$ cat config.mk
export PLATFORM = asap7
export DESIGN_NAME = branch_resolve_predict
export DESIGN_NICKNAME = d
export VERILOG_FILES = /design/src/rtl/branch_resolve_predict.sv
export SDC_FILE = /design/constraint.sdc
export NUM_CORES = 1
export LEC_CHECK = 0
export BUFFER_PORTS_ARGS = -buffer_cell BUFx4_ASAP7_75t_R
export CAP_MARGIN = 20
export CORE_MARGIN = 2
export CORE_UTILIZATION = 55
export CORNER = WC
export CTS_BUF_LIST = BUFx8_ASAP7_75t_R
export DETAILED_ROUTE_END_ITERATION = 10
export PLACE_DENSITY = 0.78
export SLEW_MARGIN = 40
export SYNTH_ARGS = -nofsm -noshare
export SYNTH_HDL_FRONTEND = slang
export SYNTH_SLANG_ARGS = --single-unit
$ cat constraint.sdc
# times in ps, capacitances in fF
create_clock -name clk -period 910 [get_ports clk]
set_clock_uncertainty 10 [all_clocks]
set_input_delay 182 -clock clk [delete_from_list [all_inputs] [get_ports clk]]
set_output_delay 182 -clock clk [all_outputs]
set_load 2 [all_outputs]
$ cat src/rtl/branch_resolve_predict.sv
// Branch resolution unit with a BHT of 2-bit saturating counters: ID-side prediction, EX-side resolution and training.
// Optional macro PERF_CNT_EN enables the branch/mispredict performance counters.
module branch_resolve_predict #(
   parameter int XLEN        = 32,
   parameter int BHT_ENTRIES = 64,
   parameter int INDEX_LSB   = 2
) (
   input  logic            clk,
   input  logic            rst,
   input  logic [XLEN-1:0] id_pc,
   output logic            id_pred_taken,
   input  logic            ex_valid,
   input  logic [XLEN-1:0] ex_pc,
   input  logic            ex_branch,
   input  logic            ex_jump,
   input  logic            ex_jalr,
   input  logic [2:0]      ex_branch_type,
   input  logic            ex_zero,
   input  logic            ex_slt,
   input  logic            ex_sltu,
   input  logic            ex_pred_taken,
   output logic [1:0]      pc_src,
   output logic            flush,
   output logic [31:0]     branch_count,
   output logic [31:0]     mispredict_count
);

   localparam int IDX_W = $clog2(BHT_ENTRIES);

   logic [1:0]       bht_q [BHT_ENTRIES];
   logic [1:0]       bht_d [BHT_ENTRIES];
   logic [IDX_W-1:0] id_idx;
   logic [IDX_W-1:0] ex_idx;
   logic             taken;
   logic             train;
   logic             unused_pc_bits;

   assign id_idx         = id_pc[INDEX_LSB +: IDX_W];
   assign ex_idx         = ex_pc[INDEX_LSB +: IDX_W];
   assign unused_pc_bits = ^{id_pc, ex_pc};
   // No bypass: a same-cycle lookup sees the counter before this edge's update.
   assign id_pred_taken  = bht_q[id_idx][1];

   // A jump flag in the same instruction suppresses training.
   assign train = ex_valid & ex_branch & ~ex_jump & ~ex_jalr;

   always_comb begin
      taken = 1'b0;
      case (ex_branch_type)
         3'b000:  taken = ex_zero;
         3'b001:  taken = ~ex_zero;
         3'b100:  taken = ex_slt;
         3'b101:  taken = ~ex_slt;
         3'b110:  taken = ex_sltu;
         3'b111:  taken = ~ex_sltu;
         default: taken = 1'b0;
      endcase
   end

   always_comb begin
      pc_src = 2'b00;
      flush  = 1'b0;
      if (ex_valid) begin
         if (ex_jalr) begin
            pc_src = 2'b10;
            flush  = 1'b1;
         end else if (ex_jump) begin
            pc_src = 2'b01;
            flush  = 1'b1;
         end else if (ex_branch && taken && !ex_pred_taken) begin
            pc_src = 2'b01;
            flush  = 1'b1;
         end else if (ex_branch && !taken && ex_pred_taken) begin
            pc_src = 2'b11;
            flush  = 1'b1;
         end
      end
   end

   always_comb begin
      bht_d = bht_q;
      if (train) begin
         if (taken && bht_q[ex_idx] != 2'b11) begin
            bht_d[ex_idx] = bht_q[ex_idx] + 2'b01;
         end else if (!taken && bht_q[ex_idx] != 2'b00) begin
            bht_d[ex_idx] = bht_q[ex_idx] - 2'b01;
         end
      end
   end

   // Counters reset to weakly not-taken.
   always_ff @(posedge clk) begin
      if (!rst) begin
         for (int i = 0; i < BHT_ENTRIES; i++) begin
            bht_q[i] <= 2'b01;
         end
      end else begin
         bht_q <= bht_d;
      end
   end

`ifdef PERF_CNT_EN
   logic [31:0] branch_count_q;
   logic [31:0] branch_count_d;
   logic [31:0] mispredict_count_q;
   logic [31:0] mispredict_count_d;
   logic        mispredict;

   // Only conditional-branch flushes count as mispredictions.
   assign mispredict = train & (taken ^ ex_pred_taken);

   always_comb begin
      branch_count_d     = branch_count_q + {31'd0, train};
      mispredict_count_d = mispredict_count_q + {31'd0, mispredict};
   end

   always_ff @(posedge clk) begin
      if (!rst) begin
         branch_count_q     <= '0;
         mispredict_count_q <= '0;
      end else begin
         branch_count_q     <= branch_count_d;
         mispredict_count_q <= mispredict_count_d;
      end
   end

   assign branch_count     = branch_count_q;
   assign mispredict_count = mispredict_count_q;
`else
   assign branch_count     = '0;
   assign mispredict_count = '0;
`endif

endmodule

$ cat asap7_excerpts/config.mk
# Excerpt of asap7/config.mk
# The design's config.mk overrides what is set with ?=.
export DONT_USE_CELLS          = *x1p*_ASAP7* *xp*_ASAP7*
export DONT_USE_CELLS          += SDF* ICG*
export IO_PLACER_H             ?= M4
export IO_PLACER_V             ?= M5
export PLACE_DENSITY ?= 0.60
export MIN_ROUTING_LAYER       ?= M2
export MIN_CLK_ROUTING_LAYER   ?= M4
export MAX_ROUTING_LAYER       ?= M7
$ cat asap7_excerpts/tech.lef
# Excerpt of asap7/lef/asap7_tech_1x_201209.lef
LAYER M2
  TYPE ROUTING ;
  DIRECTION HORIZONTAL ;
  WIDTH 0.018 ;
  PITCH 0.045 0.036 ;
END M2
LAYER M3
  TYPE ROUTING ;
  DIRECTION VERTICAL ;
  PITCH 0.036 ;
  WIDTH 0.018 ;
END M3
LAYER M4
  TYPE ROUTING ;
  DIRECTION HORIZONTAL ;
  PITCH 0.048 ;
  WIDTH 0.024 ;
END M4
LAYER M5
  TYPE ROUTING ;
  DIRECTION VERTICAL ;
  PITCH 0.048 ;
  WIDTH 0.024 ;
END M5
LAYER M6
  TYPE ROUTING ;
  DIRECTION HORIZONTAL ;
  PITCH 0.064 ;
  WIDTH 0.032 ;
END M6
LAYER M7
  TYPE ROUTING ;
  DIRECTION VERTICAL ;
  PITCH 0.064 ;
  WIDTH 0.032 ;
  TYPE ROUTING ;
  DIRECTION VERTICAL ;
END M7
# Excerpt of asap7/lef/asap7sc7p5t_28_R_1x_220121a.lef
SITE asap7sc7p5t
  CLASS CORE ;
  SIZE 0.054 BY 0.270 ;
END asap7sc7p5t
$ cat asap7_excerpts/setRC.tcl
# Excerpt of asap7/setRC.tcl
# Resistance in kohm and capacitance in fF, per um of wire. Final timing uses extracted values instead.
set_layer_rc -layer M2 -resistance 4.62311E-02 -capacitance 1.84542E-01
set_layer_rc -layer M3 -resistance 3.63251E-02 -capacitance 1.53955E-01
set_layer_rc -layer M4 -resistance 2.03083E-02 -capacitance 1.89434E-01
set_layer_rc -layer M5 -resistance 1.93005E-02 -capacitance 1.71593E-01
set_layer_rc -layer M6 -resistance 1.18619E-02 -capacitance 1.76146E-01
set_layer_rc -layer M7 -resistance 1.25311E-02 -capacitance 1.47030E-01
set_wire_rc -signal -resistance 3.23151E-02 -capacitance 1.73323E-01
set_wire_rc -clock -resistance 5.13971E-02 -capacitance 1.44549E-01
$ cat asap7_excerpts/cells.lib
/* An excerpt, not the whole library; the values are those that the flow read. Cells: for some kinds
   of gate, the type with the most total area after synthesis (run 1). Some cells of the worst setup
   path after layout (run 1) are included. Delay tables are given for some arcs of that path, cut to
   the rows and columns near its slews and loads. Further tables are examples, with their first few
   index points only. All files have the units and conditions of the first. Other cells, attributes
   and tables are omitted. */
/* asap7/lib/NLDM/asap7sc7p5t_AO_RVT_SS_nldm_211120.lib.gz */
library (asap7sc7p5t_AO_RVT_SS_nldm_211120) {
  delay_model : table_lookup;
  capacitive_load_unit (1,ff);
  leakage_power_unit : "1pW";
  time_unit : "1ps";
  voltage_unit : "1V";
  input_threshold_pct_fall : 50;
  input_threshold_pct_rise : 50;
  nom_temperature : 100;
  nom_voltage : 0.63;
  output_threshold_pct_fall : 50;
  output_threshold_pct_rise : 50;
  slew_lower_threshold_pct_fall : 10;
  slew_lower_threshold_pct_rise : 10;
  slew_upper_threshold_pct_fall : 90;
  slew_upper_threshold_pct_rise : 90;
  operating_conditions (PVT_0P63V_100C) {
    process : 1;
    temperature : 100;
    voltage : 0.63;
  }
  lu_table_template (delay_template_7x7_x1) {
    variable_1 : input_net_transition;
    variable_2 : total_output_net_capacitance;
  }
  cell (AO21x1_ASAP7_75t_R) {
    area : 0.08748;
    pin (Y) {
      direction : output;
      function : "(A1 * A2) + (B)";
      timing () {
        related_pin : "A2";
        timing_sense : positive_unate;
        timing_type : combinational;
        cell_fall (delay_template_7x7_x1) {
          index_1 ("5, 10, 20, 40");
          index_2 ("0.72, 1.44, 2.88");
          values ( \
            "28.6796, 33.2512, 41.1163", \
            "29.8134, 34.3991, 42.2846", \
            "32.7014, 37.2763, 45.1823", \
            "38.4522, 42.9665, 50.8931" \
          );
        }
      }
    }
    pin (A1) {
      direction : input;
      capacitance : 0.514506;
      rise_capacitance : 0.514506;
      fall_capacitance : 0.50706;
    }
    pin (A2) {
      direction : input;
      capacitance : 0.528252;
      rise_capacitance : 0.528014;
      fall_capacitance : 0.528252;
    }
    pin (B) {
      direction : input;
      capacitance : 0.529141;
      rise_capacitance : 0.525341;
      fall_capacitance : 0.529141;
    }
  }
}
/* asap7/lib/NLDM/asap7sc7p5t_INVBUF_RVT_SS_nldm_220122.lib.gz */
library (asap7sc7p5t_INVBUF_RVT_SS_nldm_211120) {
  lu_table_template (delay_template_7x7_x1) {
    variable_1 : input_net_transition;
    variable_2 : total_output_net_capacitance;
  }
  cell (INVx1_ASAP7_75t_R) {
    area : 0.04374;
    pin (Y) {
      direction : output;
      function : "!A";
      timing () {
        related_pin : "A";
        timing_sense : negative_unate;
        timing_type : combinational;
        cell_rise (delay_template_7x7_x1) {
          index_1 ("20, 40");
          index_2 ("2.88, 5.76, 11.52");
          values ( \
            "29.3156, 47.7034, 84.4857", \
            "36.9058, 55.3468, 92.0173" \
          );
        }
      }
    }
    pin (A) {
      direction : input;
      capacitance : 0.578766;
      rise_capacitance : 0.578766;
      fall_capacitance : 0.578112;
    }
  }
}
/* asap7/lib/NLDM/asap7sc7p5t_OA_RVT_SS_nldm_211120.lib.gz */
library (asap7sc7p5t_OA_RVT_SS_nldm_211120) {
  lu_table_template (delay_template_7x7_x1) {
    variable_1 : input_net_transition;
    variable_2 : total_output_net_capacitance;
  }
  cell (OA211x2_ASAP7_75t_R) {
    area : 0.11664;
    leakage_power () {
      value : 2244.72;
    }
    pin (Y) {
      direction : output;
      function : "(A1 * B * C) + (A2 * B * C)";
      timing () {
        related_pin : "A1";
        timing_sense : positive_unate;
        timing_type : combinational;
        cell_rise (delay_template_7x7_x1) {
          index_1 ("80, 160, 320");
          index_2 ("1.44, 2.88, 5.76");
          values ( \
            "59.4174, 65.9883, 76.9229", \
            "74.2894, 81.0469, 92.1645", \
            "94.1479, 101.523, 112.95" \
          );
        }
      }
    }
    pin (A1) {
      direction : input;
      capacitance : 0.452518;
      rise_capacitance : 0.450054;
      fall_capacitance : 0.452518;
    }
    pin (A2) {
      direction : input;
      capacitance : 0.481403;
      rise_capacitance : 0.481403;
      fall_capacitance : 0.480953;
    }
    pin (B) {
      direction : input;
      capacitance : 0.364942;
      rise_capacitance : 0.364942;
      fall_capacitance : 0.359935;
    }
    pin (C) {
      direction : input;
      capacitance : 0.375156;
      rise_capacitance : 0.375156;
      fall_capacitance : 0.368269;
    }
  }
}
/* asap7/lib/NLDM/asap7sc7p5t_SEQ_RVT_SS_nldm_220123.lib */
library (asap7sc7p5t_SEQ_RVT_SS_nldm_220123) {
  power_lut_template (passive_power_template_7x1) {
    variable_1 : input_transition_time;
  }
  cell (DFFHQNx1_ASAP7_75t_R) {
    area : 0.2916;
    leakage_power () {
      value : 3148.24;
    }
    pin (QN) {
      direction : output;
      function : "IQN";
    }
    pin (CLK) {
      direction : input;
      capacitance : 0.446638;
      rise_capacitance : 0.446567;
      fall_capacitance : 0.446638;
      internal_power () {
        when : "(!D * !QN)";
        fall_power (passive_power_template_7x1) {
          index_1 ("5, 10, 20");
          values ( \
            "0.451302, 0.449199, 0.445102" \
          );
        }
      }
    }
    pin (D) {
      direction : input;
      capacitance : 0.524726;
      rise_capacitance : 0.524726;
      fall_capacitance : 0.518657;
    }
    ff (IQN,IQNN) {
      clocked_on : "CLK";
      next_state : "!D";
    }
  }
}
/* asap7/lib/NLDM/asap7sc7p5t_SIMPLE_RVT_SS_nldm_211120.lib.gz */
library (asap7sc7p5t_SIMPLE_RVT_SS_nldm_211120) {
  lu_table_template (delay_template_7x7_x1) {
    variable_1 : input_net_transition;
    variable_2 : total_output_net_capacitance;
  }
  cell (NAND2x1_ASAP7_75t_R) {
    area : 0.08748;
    leakage_power () {
      value : 1019.9;
    }
    pin (Y) {
      direction : output;
      function : "(!A) + (!B)";
      timing () {
        related_pin : "B";
        timing_sense : negative_unate;
        timing_type : combinational;
        cell_fall (delay_template_7x7_x1) {
          index_1 ("40, 80");
          index_2 ("2.88, 5.76");
          values ( \
            "30.5918, 43.5317", \
            "40.4363, 56.6554" \
          );
        }
      }
    }
    pin (A) {
      direction : input;
      capacitance : 0.924899;
      rise_capacitance : 0.924899;
      fall_capacitance : 0.89242;
    }
    pin (B) {
      direction : input;
      capacitance : 0.924444;
      rise_capacitance : 0.924352;
      fall_capacitance : 0.924444;
    }
  }
  cell (OR5x1_ASAP7_75t_R) {
    area : 0.11664;
    pin (Y) {
      direction : output;
      function : "(A) + (B) + (C) + (D) + (E)";
      timing () {
        related_pin : "B";
        timing_sense : positive_unate;
        timing_type : combinational;
        cell_fall (delay_template_7x7_x1) {
          index_1 ("20, 40");
          index_2 ("1.44, 2.88, 5.76");
          values ( \
            "73.1558, 84.3325, 102.435", \
            "76.8357, 87.997, 106.074" \
          );
        }
      }
    }
    pin (A) {
      direction : input;
      capacitance : 0.483058;
      rise_capacitance : 0.483058;
      fall_capacitance : 0.480976;
    }
    pin (B) {
      direction : input;
      capacitance : 0.434739;
      rise_capacitance : 0.428503;
      fall_capacitance : 0.434739;
    }
    pin (C) {
      direction : input;
      capacitance : 0.433194;
      rise_capacitance : 0.425076;
      fall_capacitance : 0.433194;
    }
    pin (D) {
      direction : input;
      capacitance : 0.434474;
      rise_capacitance : 0.424912;
      fall_capacitance : 0.434474;
    }
    pin (E) {
      direction : input;
      capacitance : 0.47167;
      rise_capacitance : 0.461119;
      fall_capacitance : 0.47167;
    }
  }
}
# Word-level counts from Yosys, hierarchy flattened
# Index checks and enable logic that the tools add are counted.
[op_classes]
reduce_logical = 13
bitwise_logic = 10
addsub = 2
eq_ne = 6
magnitude_cmp = 3
n_mux = 23
[op_table]
columns = ["op", "n"]
rows = [
  ["$bwmux W128", 2],
  ["$mux W128", 2],
  ["$bmux W2 S6", 2],
  ["$mux W2", 10],
  ["$ge A7 B7 Y1 const B", 2],
  ["$not A6 Y7", 2],
  ["$demux W2 S6", 1],
  ["$eq A3 B3 Y1 const B", 4],
  ["$logic_and A1 B1 Y1", 7],
  ["$lt A7 B1 Y1 const B", 1],
  ["$pmux W1 S6", 1],
  ["$mux W1", 5],
  ["$not A1 Y1", 5],
  ["$reduce_bool A2 Y1", 2],
  ["$and A1 B1 Y1", 3],
  ["$eq A3 B1 Y1 const B", 1],
  ["$logic_not A3 Y1", 1],
  ["$add A2 B1 Y2 const B", 1],
  ["$logic_not A1 Y1", 2],
  ["$ne A2 B2 Y1 const B", 1],
  ["$reduce_and A2 Y1", 1],
  ["$sub A2 B1 Y2 const B", 1],
]
[totals]
input_bits = 77
regBits = 128
output_inout_bits = 68
wordCells = 121

# Longest topological paths before layout
# Gate-level depths: netlist (run 1).
[logic_depth]
word_depth = 10
depth_mapped = 15
ltp_nobuf = 10

# Worst setup path before layout (run 1)
# Ideal clock, no wire load.
[synth_timing]
kind = "input to register"
from = "input port ex_pc[5]"
to = "register bht_q[119] (netlist name)"
required_ps = 871.7
n_path_buf = 5
cell_stages = 15
setup_time_ps = 28.3
setup_slack_ps = 129.8
arrival_ps = 741.9
path_cell_list = "BUFx3 -> OR3x1 -> BUFx2 -> INVx2 -> OA21x2 -> OA211x2 -> AND3x1 -> OR5x1 -> BUFx6f -> NOR2x2 -> AO22x2 -> BUFx6f -> BUFx4f -> OA211x2 -> AO21x2"
[synth_between]
elab_chain_len = 8
word_cells_on_any_way = 21
cone_classes = "add/sub: 2; order compare: 2; eq/ne: 1; mux: 9; bitwise: 1; reduce/logical: 6"
[synth_rtl]
columns = ["element", "line", "rtl"]
rows = [
  ["start, declared", "13", "input logic [XLEN-1:0] ex_pc,"],
  ["$not A6 Y7 (not written as such) *", "-", ""],
  ["$bmux W2 S6, or another cell as far along", "-", ""],
  ["$mux W2 (not written as such) or $logic_and A1 B1 Y1 (tied branches)", "-", ""],
  ["$mux W2 (on tied branches)", "-", ""],
  ["$sub A2 B1 Y2, or another cell as far along", "86", "bht_d[ex_idx] = bht_q[ex_idx] - 2'b01;"],
  ["$bwmux W128, or another cell as far along", "86", ""],
  ["$mux W128 or $reduce_bool A2 Y1 (tied branches)", "-", ""],
  ["$mux W128 or $reduce_and A2 Y1 (tied branches)", "-", ""],
  ["end signal, assigned", "98", "bht_q <= bht_d;"],
  ["end, declared", "30", "logic [1:0] bht_q [BHT_ENTRIES];"],
]
# Mark *: on every way between the ends. The rest lies on a longest branch, timed or not. The select of a mux whose other input is x is not followed.
# A chain may end at the register's enable or synchronous reset.

# Worst setup path in the final report (run 1)
[layout_timing]
from = "input port ex_pc[4]"
to = "register bht_q[7] (netlist name)"
# Same word-level chain as after synthesis.

# The excerpt's cells in the synthesized netlist (run 1)
[synth_cell_usage]
columns = ["cell_type", "n", "area_um2"]
rows = [
  ["DFFHQNx1", 128, 37.325],
  ["OA211x2", 101, 11.781],
  ["NAND2x1", 121, 10.585],
  ["INVx1", 85, 3.718],
  ["AO21x1", 40, 3.499],
  ["OR5x1", 8, 0.933],
  ["other types (37)", 677, 66.324],
  ["total", 1160, 134.165],
]

# Cell delays on the worst setup path of the routed design (run 1)
# Loads are pin plus wire capacitance. Wire resistance can move a delay away from a plain table lookup.
[layout_path_start]
kind = "input to register"
input_arrival_ps = 182.0
[layout_arcs]
columns = ["cell_type", "arc", "edges", "input_wire_delay_ps", "in_slew_ps", "fanout", "output_load_fF", "cell_delay_ps"]
rows = [
  ["BUFx4", "A to Y", "fall to fall", 0.0, 0.1, 8, 6.55, 44.3],
  ["INVx1", "A to Y", "fall to rise", 1.5, 31.3, 8, 6.69, 57.4],
  ["BUFx2", "A to Y", "rise to rise", 1.3, 104.2, 6, 5.22, 64.4],
  ["NAND2x1", "B to Y", "rise to fall", 0.6, 46.0, 4, 3.38, 34.3],
  ["OA211x2", "A2 to Y", "fall to fall", 0.3, 42.8, 1, 0.56, 55.4],
  ["OA22x2", "A1 to Y", "fall to fall", 0.0, 19.8, 1, 0.65, 38.4],
  ["AO21x1", "A2 to Y", "fall to fall", 0.1, 14.7, 1, 1.31, 34.9],
  ["OR5x1", "B to Y", "fall to fall", 0.2, 21.1, 5, 5.18, 98.2],
  ["NOR2x2", "A to Y", "fall to rise", 1.5, 75.2, 4, 2.99, 33.2],
  ["AO22x2", "B1 to Y", "rise to rise", 0.1, 38.5, 4, 5.26, 52.9],
  ["BUFx6f", "A to Y", "rise to rise", 1.1, 48.7, 49, 37.98, 58.8],
  ["OA211x2", "A1 to Y", "rise to rise", 28.6, 137.0, 1, 0.76, 66.9],
  ["AO21x1", "B to Y", "rise to rise", 0.1, 21.5, 1, 0.58, 24.5],
]
[layout_path_end]
arrival_ps = 881.0
required_ps = 969.5
setup_slack_ps = 88.4

==> results.yml, run 1 <==
global_route:
  busiest_layer: "M2"
  grt_max_degree: 65
  grt_remaining_overflow: 0
  track_usage_pct: 10.6
  use_m3_pct: 20.4
  grt_first_pass_wirelength_um: 5210
  grt_pass1_vias: 9334
  grtUsagem2_pct: 25.3
  gr-usage-m4_pct: 3.54
setup_path:
  crit_type: "input port to flip-flop"
  cp_top_family: "compound AO/OA/AOI/OAI gates"
  reg2reg_from: "bht_q[110]$_SDFFE_PN1P_"
  crit_fanout: 49
  cp.required_ps: 969
  critPathCaptureType: "flip-flop"
  crit_arrival_ps: 881
  startpoint_type: "input port"
  cpMaxStageDelayCell: "OR5x1"
  worst_path_largest_cell_delay_ps: 98
  r2r_cells: 11
  crit_chain: "BUFx4 -> INVx1 -> BUFx2 -> NAND2x1 -> OA211x2 -> OA22x2 -> AO21x1 -> OR5x1 -> NOR2x2 -> AO22x2 -> BUFx6f -> OA211x2 -> AO21x1"
  cp_num_buf_inv: 4
  r2r_slack_ps: 193
  regToRegEndpoint: "bht_q[7]$_SDFFE_PN0P_"
pwr:
  vdd.ir_drop.worst_uv: 1300
  p_leak_nw: 1830
  p_per_area_nw_per_um2: 2180
clock_network:
  cts_tree: "built"
  cts.clk_slew.worst_paths_ps: 23
  cts_buffer_depth: 2
  htreeDepth: 4
  cts.sinks: 128
  holdBufCountCts: 0
  postCtsSetupRepairBufs: 0
  postCtsResizedCells: 0
  cts_inserted_buffers: 17
  cts-root-buf: "BUFx8"
  worstSkewPairLatency_ps: 93
cells_and_area:
  final_nets: 1245
  synthToLayoutAreaGrowth_pct: 4.39
  post_route_cells_drive_above_1_share_pct: 32.9
  reg_top3: "bht_q (128)"
  largest_reg_flops: 128
  design_area_um2: 140
  diodes: 0
  fill_cells: 1309
  regMostFlops: "bht_q"
synthesis:
  syn_avg_cell_area_um2: 0.116
  synth.top_cells.by_area: "DFFHQNx1, OA211x2, NAND2x1, OR3x1, BUFx2"
  synth_most_common_cell: "DFFHQNx1"
  synth_warnings: 1
  synth-main-ff-cell: "DFFHQNx1"
  synthCells: 1160
  synthArstFlopShare_pct: 0
  synth_top_area_share_pct: 27.8
  syn-cell-area_um2: 134
  ys_ff_latch: 128
  yosys.area.top_type: "DFFHQNx1"
  ys_seq_area_share_pct: 27.8
  synth_common_cells: "DFFHQNx1, BUFx2, NAND2x1, OR3x1, OA211x2"
  ys_types: 43
run_status:
  run_status: "completed"
routing:
  post_drt_wl_per_cell_um: 2.70
  routed_wl_um: 3500
  drc: 0
  drtIter0Drc: 371
  via_count: 11000
  vias_per_cell: 8.51
  drt-pass1-iter-count: 4
  ant_nets: 0
die:
  die_w_um: 19.6
  initial_core_util_pct: 56.1
  pin_count: 145
  fp.coreArea_um2: 239
  die_area_um2: 385
  die_h_um: 19.6
  rows: 57
sta:
  fin_setup_tns_ps: 0
  period_needed_ps: 822
  drv_slew: 0
  rsz0062_at_grt: "no"
  hold_viol: 0
  tightest_slew_ps: 168
  min_period_over_period_pct: 90.3
  setup_viol: 0
  slew_headroom_pct: 47.6
  clock.fmax_ghz: 1.22
placed_design:
  place.gp.congestion: 0.607
  io_buffer_count: 28
  dp_hpwl_um: 2520
  placed_cell_area_um2: 135
hold_path:
  hold_path.startpoint: "bht_q[72]$_SDFFE_PN1P_"
  min_to: "bht_q[72]$_SDFFE_PN1P_"
  whs_path_depth: 3
  hold_class: "flip-flop to flip-flop"
run:
  maxCapViolCount: 0
-- worst max path at each step --
stage                              endpoint  cells past startpoint      from
detailed placement   bht_q[69]$_SDFFE_PN0P_                     14  ex_pc[4]
global placement     bht_q[69]$_SDFFE_PN0P_                     14  ex_pc[4]
CTS                  bht_q[54]$_SDFFE_PN1P_                     13  ex_pc[4]
global route         bht_q[28]$_SDFFE_PN1P_                     13  ex_pc[4]
floorplan           bht_q[119]$_SDFFE_PN0P_                     15  ex_pc[5]
finish                bht_q[7]$_SDFFE_PN0P_                     13  ex_pc[4]
-- where the power goes --
part           switching, mW  internal (mW)
Sequential         0.0000766          0.131
Clock                 0.0562         0.0548
Combinational         0.0410         0.0195
-- logic make-up (layout without fill, tap and decap cells) --
logic type / count (synthesis) / count (layout) / synth area share (%)
compound gates: 357 / 357 / 30.5
flops: 128 / 128 / 27.8
buf+inv: 252 / 210 / 13.1
other cells: 1 / 64 / 0.0326
xor+xnor: 3 / 3 / 0.359
simple gates: 419 / 419 / 28.2
-- stage by stage --
| step | total power [mW] | utilization [%] | hold WS, ps | cells | worst slack, ps |
|---|---|---|---|---|---|
| floorplan | 0.192 | - | 86.2 | 1223 | 130 |
| global placement | 0.195 | 56.2 | 88.6 | 1257 | 20.5 |
| detailed placement | 0.195 | 56.3 | 90.8 | 1259 | 13.4 |
| CTS | 0.302 | 58.1 | 91.1 | 1291 | 109 |
| global route | 0.311 | 58.5 | 95.5 | 1295 | 90.0 |
| finish | 0.305 | 58.5 | 92.9 | 1295 | 88.4 |
-- cells in the final DEF, fill, tap and decap left out, types with 5 or more instances in the layout --
| cell type | synthesis | final |
|---|---|---|
| BUFx2 | 127 | 37 |
| NOR2x1 | 61 | 61 |
| AO31x2 | 5 | 5 |
| BUFx5 | 0 | 5 |
| INVx1 | 85 | 85 |
| AO21x1 | 40 | 40 |
| AOI211x1 | 6 | 6 |
| INVx2 | 1 | 6 |
| TIELOx1 | 1 | 64 |
| BUFx8 | 0 | 17 |
| BUFx4 | 0 | 26 |
| OR3x1 | 121 | 121 |
| AOI21x1 | 21 | 21 |
| OR5x1 | 8 | 8 |
| AO32x1 | 37 | 37 |
| AOI22x1 | 16 | 16 |
| BUFx6f | 18 | 12 |
| AO21x2 | 27 | 27 |
| BUFx3 | 16 | 7 |
| AND3x1 | 45 | 45 |
| OR2x2 | 6 | 6 |
| OA211x2 | 101 | 101 |
| NAND2x1 | 121 | 121 |
| AND2x2 | 22 | 22 |
| INVx3 | 1 | 5 |
| AND4x1 | 20 | 20 |
| OA22x2 | 13 | 13 |
| OA21x2 | 79 | 79 |
| DFFHQNx1 | 128 | 128 |
-- final cells by class --
type	count	area [um^2]	area share [%]
multi-input cells	779	79.2	56.5
flip-flops and latches	128	37.3	26.7
clock inverters	15	1.17	0.833
tie cells	64	2.80	2.00
clock buffers	17	2.97	2.12
repair buffers	91	9.40	6.71
inverters	87	3.86	2.76
well taps	114	3.32	2.37
-- routing by layer --
layer	routed length [um]	vias to the layer above
M2	1200	5871
M3	1620	1001
M6	1	0
M5	109	2
M7	0	-
M4	568	125
M1	-	4018
-- worst register-to-register path, delay by kind of cell, from the launching register on --
kind	cells	stage delay, ps
AOI/OAI and AO/OA	7	355
and+or+nand+nor	3	188
DFF	1	85
buffers and inverters	1	60
No activity file was read; power rests on OpenSTA's default activity.
==> inputs of run 2 (changes only) <==
--- a/config.mk
+++ b/config.mk
@@ -12,7 +12,7 @@
 export CORNER = WC
 export CTS_BUF_LIST = BUFx8_ASAP7_75t_R
 export DETAILED_ROUTE_END_ITERATION = 10
-export PLACE_DENSITY = 0.78
+export PLACE_DENSITY = 0.85
 export SLEW_MARGIN = 40
 export SYNTH_ARGS = -nofsm -noshare
 export SYNTH_HDL_FRONTEND = slang
==> results.yml, run 2 (synthesis results as in run 1) <==
cells_and_area:
  fin_util_pct: 58.6
  reg_top3: "bht_q (128)"
  diodes: 0
  stdcell_count: 1296
  regMostFlops: "bht_q"
  mostFrequentLayoutCells: "DFFHQNx1, NAND2x1, OR3x1, OA211x2, INVx1"
  synthToLayoutAreaGrowth_pct: 4.51
  post_route_cells_drive_above_1_share_pct: 33.0
  final_nets: 1247
  mostFrequentLayoutCell: "DFFHQNx1"
  largest_reg_flops: 128
placed_design:
  io_buffer_count: 28
  place_ws_ps: -0.748
  place.gp.congestion: 0.612
  dp_cells: 1263
  dp_hpwl_um: 2530
die:
  die_area_um2: 385
  die_w_um: 19.6
  pin_count: 145
  rows: 57
  initial_core_util_pct: 56.1
  die_h_um: 19.6
  fp.coreArea_um2: 239
clock_network:
  cts.sinks: 128
  worstSkewPairLatency_ps: 92
  holdBufCountCts: 0
  cts_inserted_buffers: 17
  cts.clk_slew.worst_paths_ps: 24
  postCtsSetupRepairBufs: 0
  cts_buffer_depth: 2
  cts_tree: "built"
  htreeDepth: 4
  cts-root-buf: "BUFx8"
  postCtsResizedCells: 0
hold_path:
  hold_path.startpoint: "bht_q[72]$_SDFFE_PN1P_"
  hold_class: "flip-flop to flip-flop"
pwr:
  p_leak_nw: 1840
  p_per_area_nw_per_um2: 2200
  vdd.ir_drop.worst_uv: 1250
routing:
  drt-m2-wl_um: 1040
  vias_per_cell: 8.56
  ant_nets: 0
  drc: 0
  wl_m4_um: 672
  via_count: 11100
  top_layer: "M6"
  post_drt_wl_per_cell_um: 2.72
  drt-pass1-iter-count: 4
  drtIter0Drc: 463
  routed_wl_um: 3530
  wl_m3_um: 1640
global_route:
  track_usage_pct: 10.7
  grt_pass1_vias: 9761
  grt_remaining_overflow: 0
  grt_max_degree: 67
  grt_first_pass_wirelength_um: 5280
sta:
  fin_hold_ws_ps: 90.1
  min_period_over_period_pct: 91.9
  rsz0062_at_grt: "no"
  clock.fmax_ghz: 1.20
  hold_viol: 0
  period_needed_ps: 836
  setup_ws_ps: 73.7
  slew_headroom_pct: 40.2
  fin_setup_tns_ps: 0
  drv_slew: 0
  tightest_slew_ps: 191
  setup_viol: 0
setup_path:
  crit_arrival_ps: 895
  crit_type: "input port to flip-flop"
  crit_fanout: 32
  critPathCaptureType: "flip-flop"
  reg2reg_from: "bht_q[110]$_SDFFE_PN1P_"
  startpoint_type: "input port"
  cp-startpoint: "ex_pc[4]"
  cp.required_ps: 968
run_status:
  run_status: "completed"
run:
  maxCapViolCount: 0
[run 2: changes by cell type in the layout (fill, tap and decap cells not counted), sizes merged]
cell,delta
BUF,+3
INV,-2
[run 2: worst max-delay path, stage by stage]
cell,delay (ps)
BUFx4,51
INVx1,31
BUFx6f,41
AND3x1,74
BUFx6f,54
AOI22x1,25
AO31x2,39
AND4x1,50
AND4x2,64
AND2x2,41
AO22x2,73
BUFx6f,65
OA211x2,55
AO21x2,25
[run 2: cell type report]
class / count / area [um^2]
Tie cell: 64 / 2.80
Fill cell: 1220 / 99.1
Clock buffer: 18 / 3.15
Clock inverter: 13 / 1.09
Sequential cell: 128 / 37.3
Timing Repair Buffer: 93 / 9.48
Tap cell: 114 / 3.32
Inverter: 87 / 3.85
Multi-Input combinational cell: 779 / 79.2
[run 2: path summary, 6_finish.rpt]
check,to,cells past startpoint,slack (ps)
max,bht_q[109]$_SDFFE_PN0P_,14,74
max reg2reg,bht_q[108]$_SDFFE_PN1P_,11,174
min reg2reg,bht_q[72]$_SDFFE_PN1P_,3,90
min,bht_q[72]$_SDFFE_PN1P_,3,90
[run 2: metrics by stage]
stage / total power, mW / area [um^2]
3_3_place_gp: 0.195 / 135
3_5_place_dp: 0.196 / 135
2_1_floorplan: 0.192 / 137
5_1_grt: 0.313 / 140
4_1_cts: 0.305 / 140
6_report: 0.308 / 140
[run 2: metal layers]
| layer | track usage (%) | vias up |
|---|---|---|
| M7 | 0 | - |
| M2 | 23.7 | 5663 |
| M6 | 0.0785 | 0 |
| M1 | - | 4021 |
| M5 | 3.31 | 6 |
| M4 | 3.99 | 174 |
| M3 | 21.0 | 1234 |
[run 2: report_power, final]
part           total, mW  switching [mW]  internal [mW]
clock network      0.114          0.0565         0.0575
logic             0.0622          0.0414         0.0195
registers          0.132       0.0000748          0.131
==> inputs of run 3 (changes only) <==
==> constraint.sdc (replaced) <==
# times in ps, capacitances in fF
create_clock -name clk -period 910 [get_ports clk]
set_clock_uncertainty 10 [all_clocks]
set_input_delay 45.5 -clock clk [delete_from_list [all_inputs] [get_ports clk]]
set_output_delay 45.5 -clock clk [all_outputs]
set_load 2 [all_outputs]
==> results.yml, run 3 (synthesis results as in run 1) <==
global_route:
  grt_first_pass_wirelength_um: 5240
  grt_max_degree: 65
  grt_pass1_vias: 9492
  grt_remaining_overflow: 0
  track_usage_pct: 10.6
setup_path:
  startpoint_type: "input port"
  cpMaxStageDelayCell: "OR5x1"
  crit_fanout: 22
  r2r_slack_ps: 140
  cp.required_ps: 981
  critPathCaptureType: "flip-flop"
  crit_chain: "BUFx4 -> BUFx2 -> OR3x1 -> OA211x2 -> AO31x2 -> OA211x2 -> AO21x1 -> OR5x1 -> NOR2x2 -> BUFx2 -> NOR3x1 -> AO32x1 -> OA21x2"
  r2r_cells: 11
  crit_arrival_ps: 844
  worst_path_largest_cell_delay_ps: 118
  regToRegEndpoint: "bht_q[117]$_SDFFE_PN0P_"
  reg2reg_from: "bht_q[110]$_SDFFE_PN1P_"
  crit_type: "input port to flip-flop"
routing:
  vias_per_cell: 8.81
  via_count: 11200
  post_drt_wl_per_cell_um: 2.79
  drt-m2-wl_um: 1070
  routed_wl_um: 3540
  drc: 0
  drt-pass1-iter-count: 4
  wl_m3_um: 1660
  drtIter0Drc: 479
  ant_nets: 0
  wl_m4_um: 682
hold_path:
  hold_path.startpoint: "rst"
  whs_path_depth: 4
  min_to: "bht_q[26]$_SDFFE_PN1P_"
  hold_class: "input port to flip-flop"
run_status:
  run_status: "completed"
clock_network:
  worstSkewPairLatency_ps: 95
  cts_inserted_buffers: 17
  cts_tree: "built"
  holdBufCountCts: 0
  postCtsResizedCells: 0
  cts_buffer_depth: 2
  cts.sinks: 128
  cts.clk_slew.worst_paths_ps: 23
  postCtsSetupRepairBufs: 0
  cts-root-buf: "BUFx8"
  htreeDepth: 4
die:
  die_h_um: 19.6
  die_area_um2: 385
  pin_count: 145
  die_w_um: 19.6
  fp.coreArea_um2: 239
  initial_core_util_pct: 56.1
  rows: 57
sta:
  slew_headroom_pct: 33.9
  min_period_over_period_pct: 84.9
  clock.fmax_ghz: 1.29
  setup_viol: 0
  tightest_slew_ps: 212
  hold_viol: 0
  fin_setup_tns_ps: 0
  drv_slew: 0
  rsz0062_at_grt: "no"
  period_needed_ps: 773
cells_and_area:
  final_nets: 1222
  reg_top3: "bht_q (128)"
  stdcell_count: 1271
  diodes: 0
  mostFrequentLayoutCells: "DFFHQNx1, NAND2x1, OR3x1, OA211x2, INVx1"
  post_route_cells_drive_above_1_share_pct: 31.5
  regMostFlops: "bht_q"
  mostFrequentLayoutCell: "DFFHQNx1"
  largest_reg_flops: 128
  synthToLayoutAreaGrowth_pct: 3.00
placed_design:
  dp_cells: 1235
  place.gp.congestion: 0.631
  io_buffer_count: 28
  dp_hpwl_um: 2440
pwr:
  vdd.ir_drop.worst_uv: 1280
  p_leak_nw: 1790
  p_per_area_nw_per_um2: 2240
run:
  maxCapViolCount: 0
[run 3: cell types whose count changed in the layout (fill, tap and decap cells not counted), sizes merged]
cell / delta
BUF: -22
INV: -3
[run 3: layout make-up]
cell class              count  area [um^2]
flip-flops and latches    128         37.3
clock inverters            10        0.744
well taps                 114         3.32
inverters                  87         3.86
multi-input cells         779         79.2
repair buffers             68         7.26
tie cells                  64         2.80
clock buffers              21         3.67
fillers                  1171          101
[run 3: per-layer routing]
| metal | vias up | part of all wire (%) | GRT usage (%) |
|---|---|---|---|
| M1 | 3971 | - | - |
| M2 | 5801 | 30 | 23.8 |
| M3 | 1283 | 47 | 20.5 |
| M4 | 135 | 19 | 4.97 |
| M5 | 10 | 3.2 | 2.40 |
| M6 | 2 | 0.23 | 0 |
| M7 | - | 0.11 | 0.117 |
[run 3: worst max-delay path by stage]
stage | from | endpoint | slack, ps | cells past startpoint
after global routing | bht_q[110]$_SDFFE_PN1P_ | bht_q[117]$_SDFFE_PN0P_ | 131 | 11
after detailed placement | ex_pc[2] | bht_q[53]$_SDFFE_PN0P_ | 68 | 13
final | ex_pc[2] | bht_q[117]$_SDFFE_PN0P_ | 137 | 13
after CTS | ex_pc[2] | bht_q[117]$_SDFFE_PN0P_ | 162 | 13
after floorplan | bht_q[110]$_SDFFE_PN1P_ | bht_q[119]$_SDFFE_PN0P_ | 251 | 13
after global placement | ex_pc[2] | bht_q[13]$_SDFFE_PN0P_ | 76 | 13
[run 3: per-stage QoR]
stage / hold slack [ps] / utilization (%) / worst slack (ps) / power [mW] / instance area (um^2)
final: 16.4 / 57.7 / 137 / 0.309 / 138
after global placement: 88.8 / 55.2 / 75.9 / 0.192 / 132
after CTS: 24.0 / 57.2 / 162 / 0.306 / 137
after floorplan: 82.5 / - / 251 / 0.192 / 137
after global routing: 15.4 / 57.7 / 131 / 0.315 / 138
after detailed placement: 90.5 / 55.3 / 68.4 / 0.193 / 132
[run 3: report_power, final]
group          leakage (nW)  total [mW]  switching (mW)  internal, mW
combinational          1340      0.0598          0.0412        0.0173
sequential              374       0.132       0.0000733         0.131
clock                  80.3       0.118          0.0537        0.0642
total                  1790       0.309          0.0949         0.213
[run 3: worst max-delay path, delay by kind of cell]
kind | cells | cell delay [ps]
buffers and inverters | 3 | 196
and+or+nand+nor | 4 | 299
AOI/OAI and AO/OA | 6 | 294
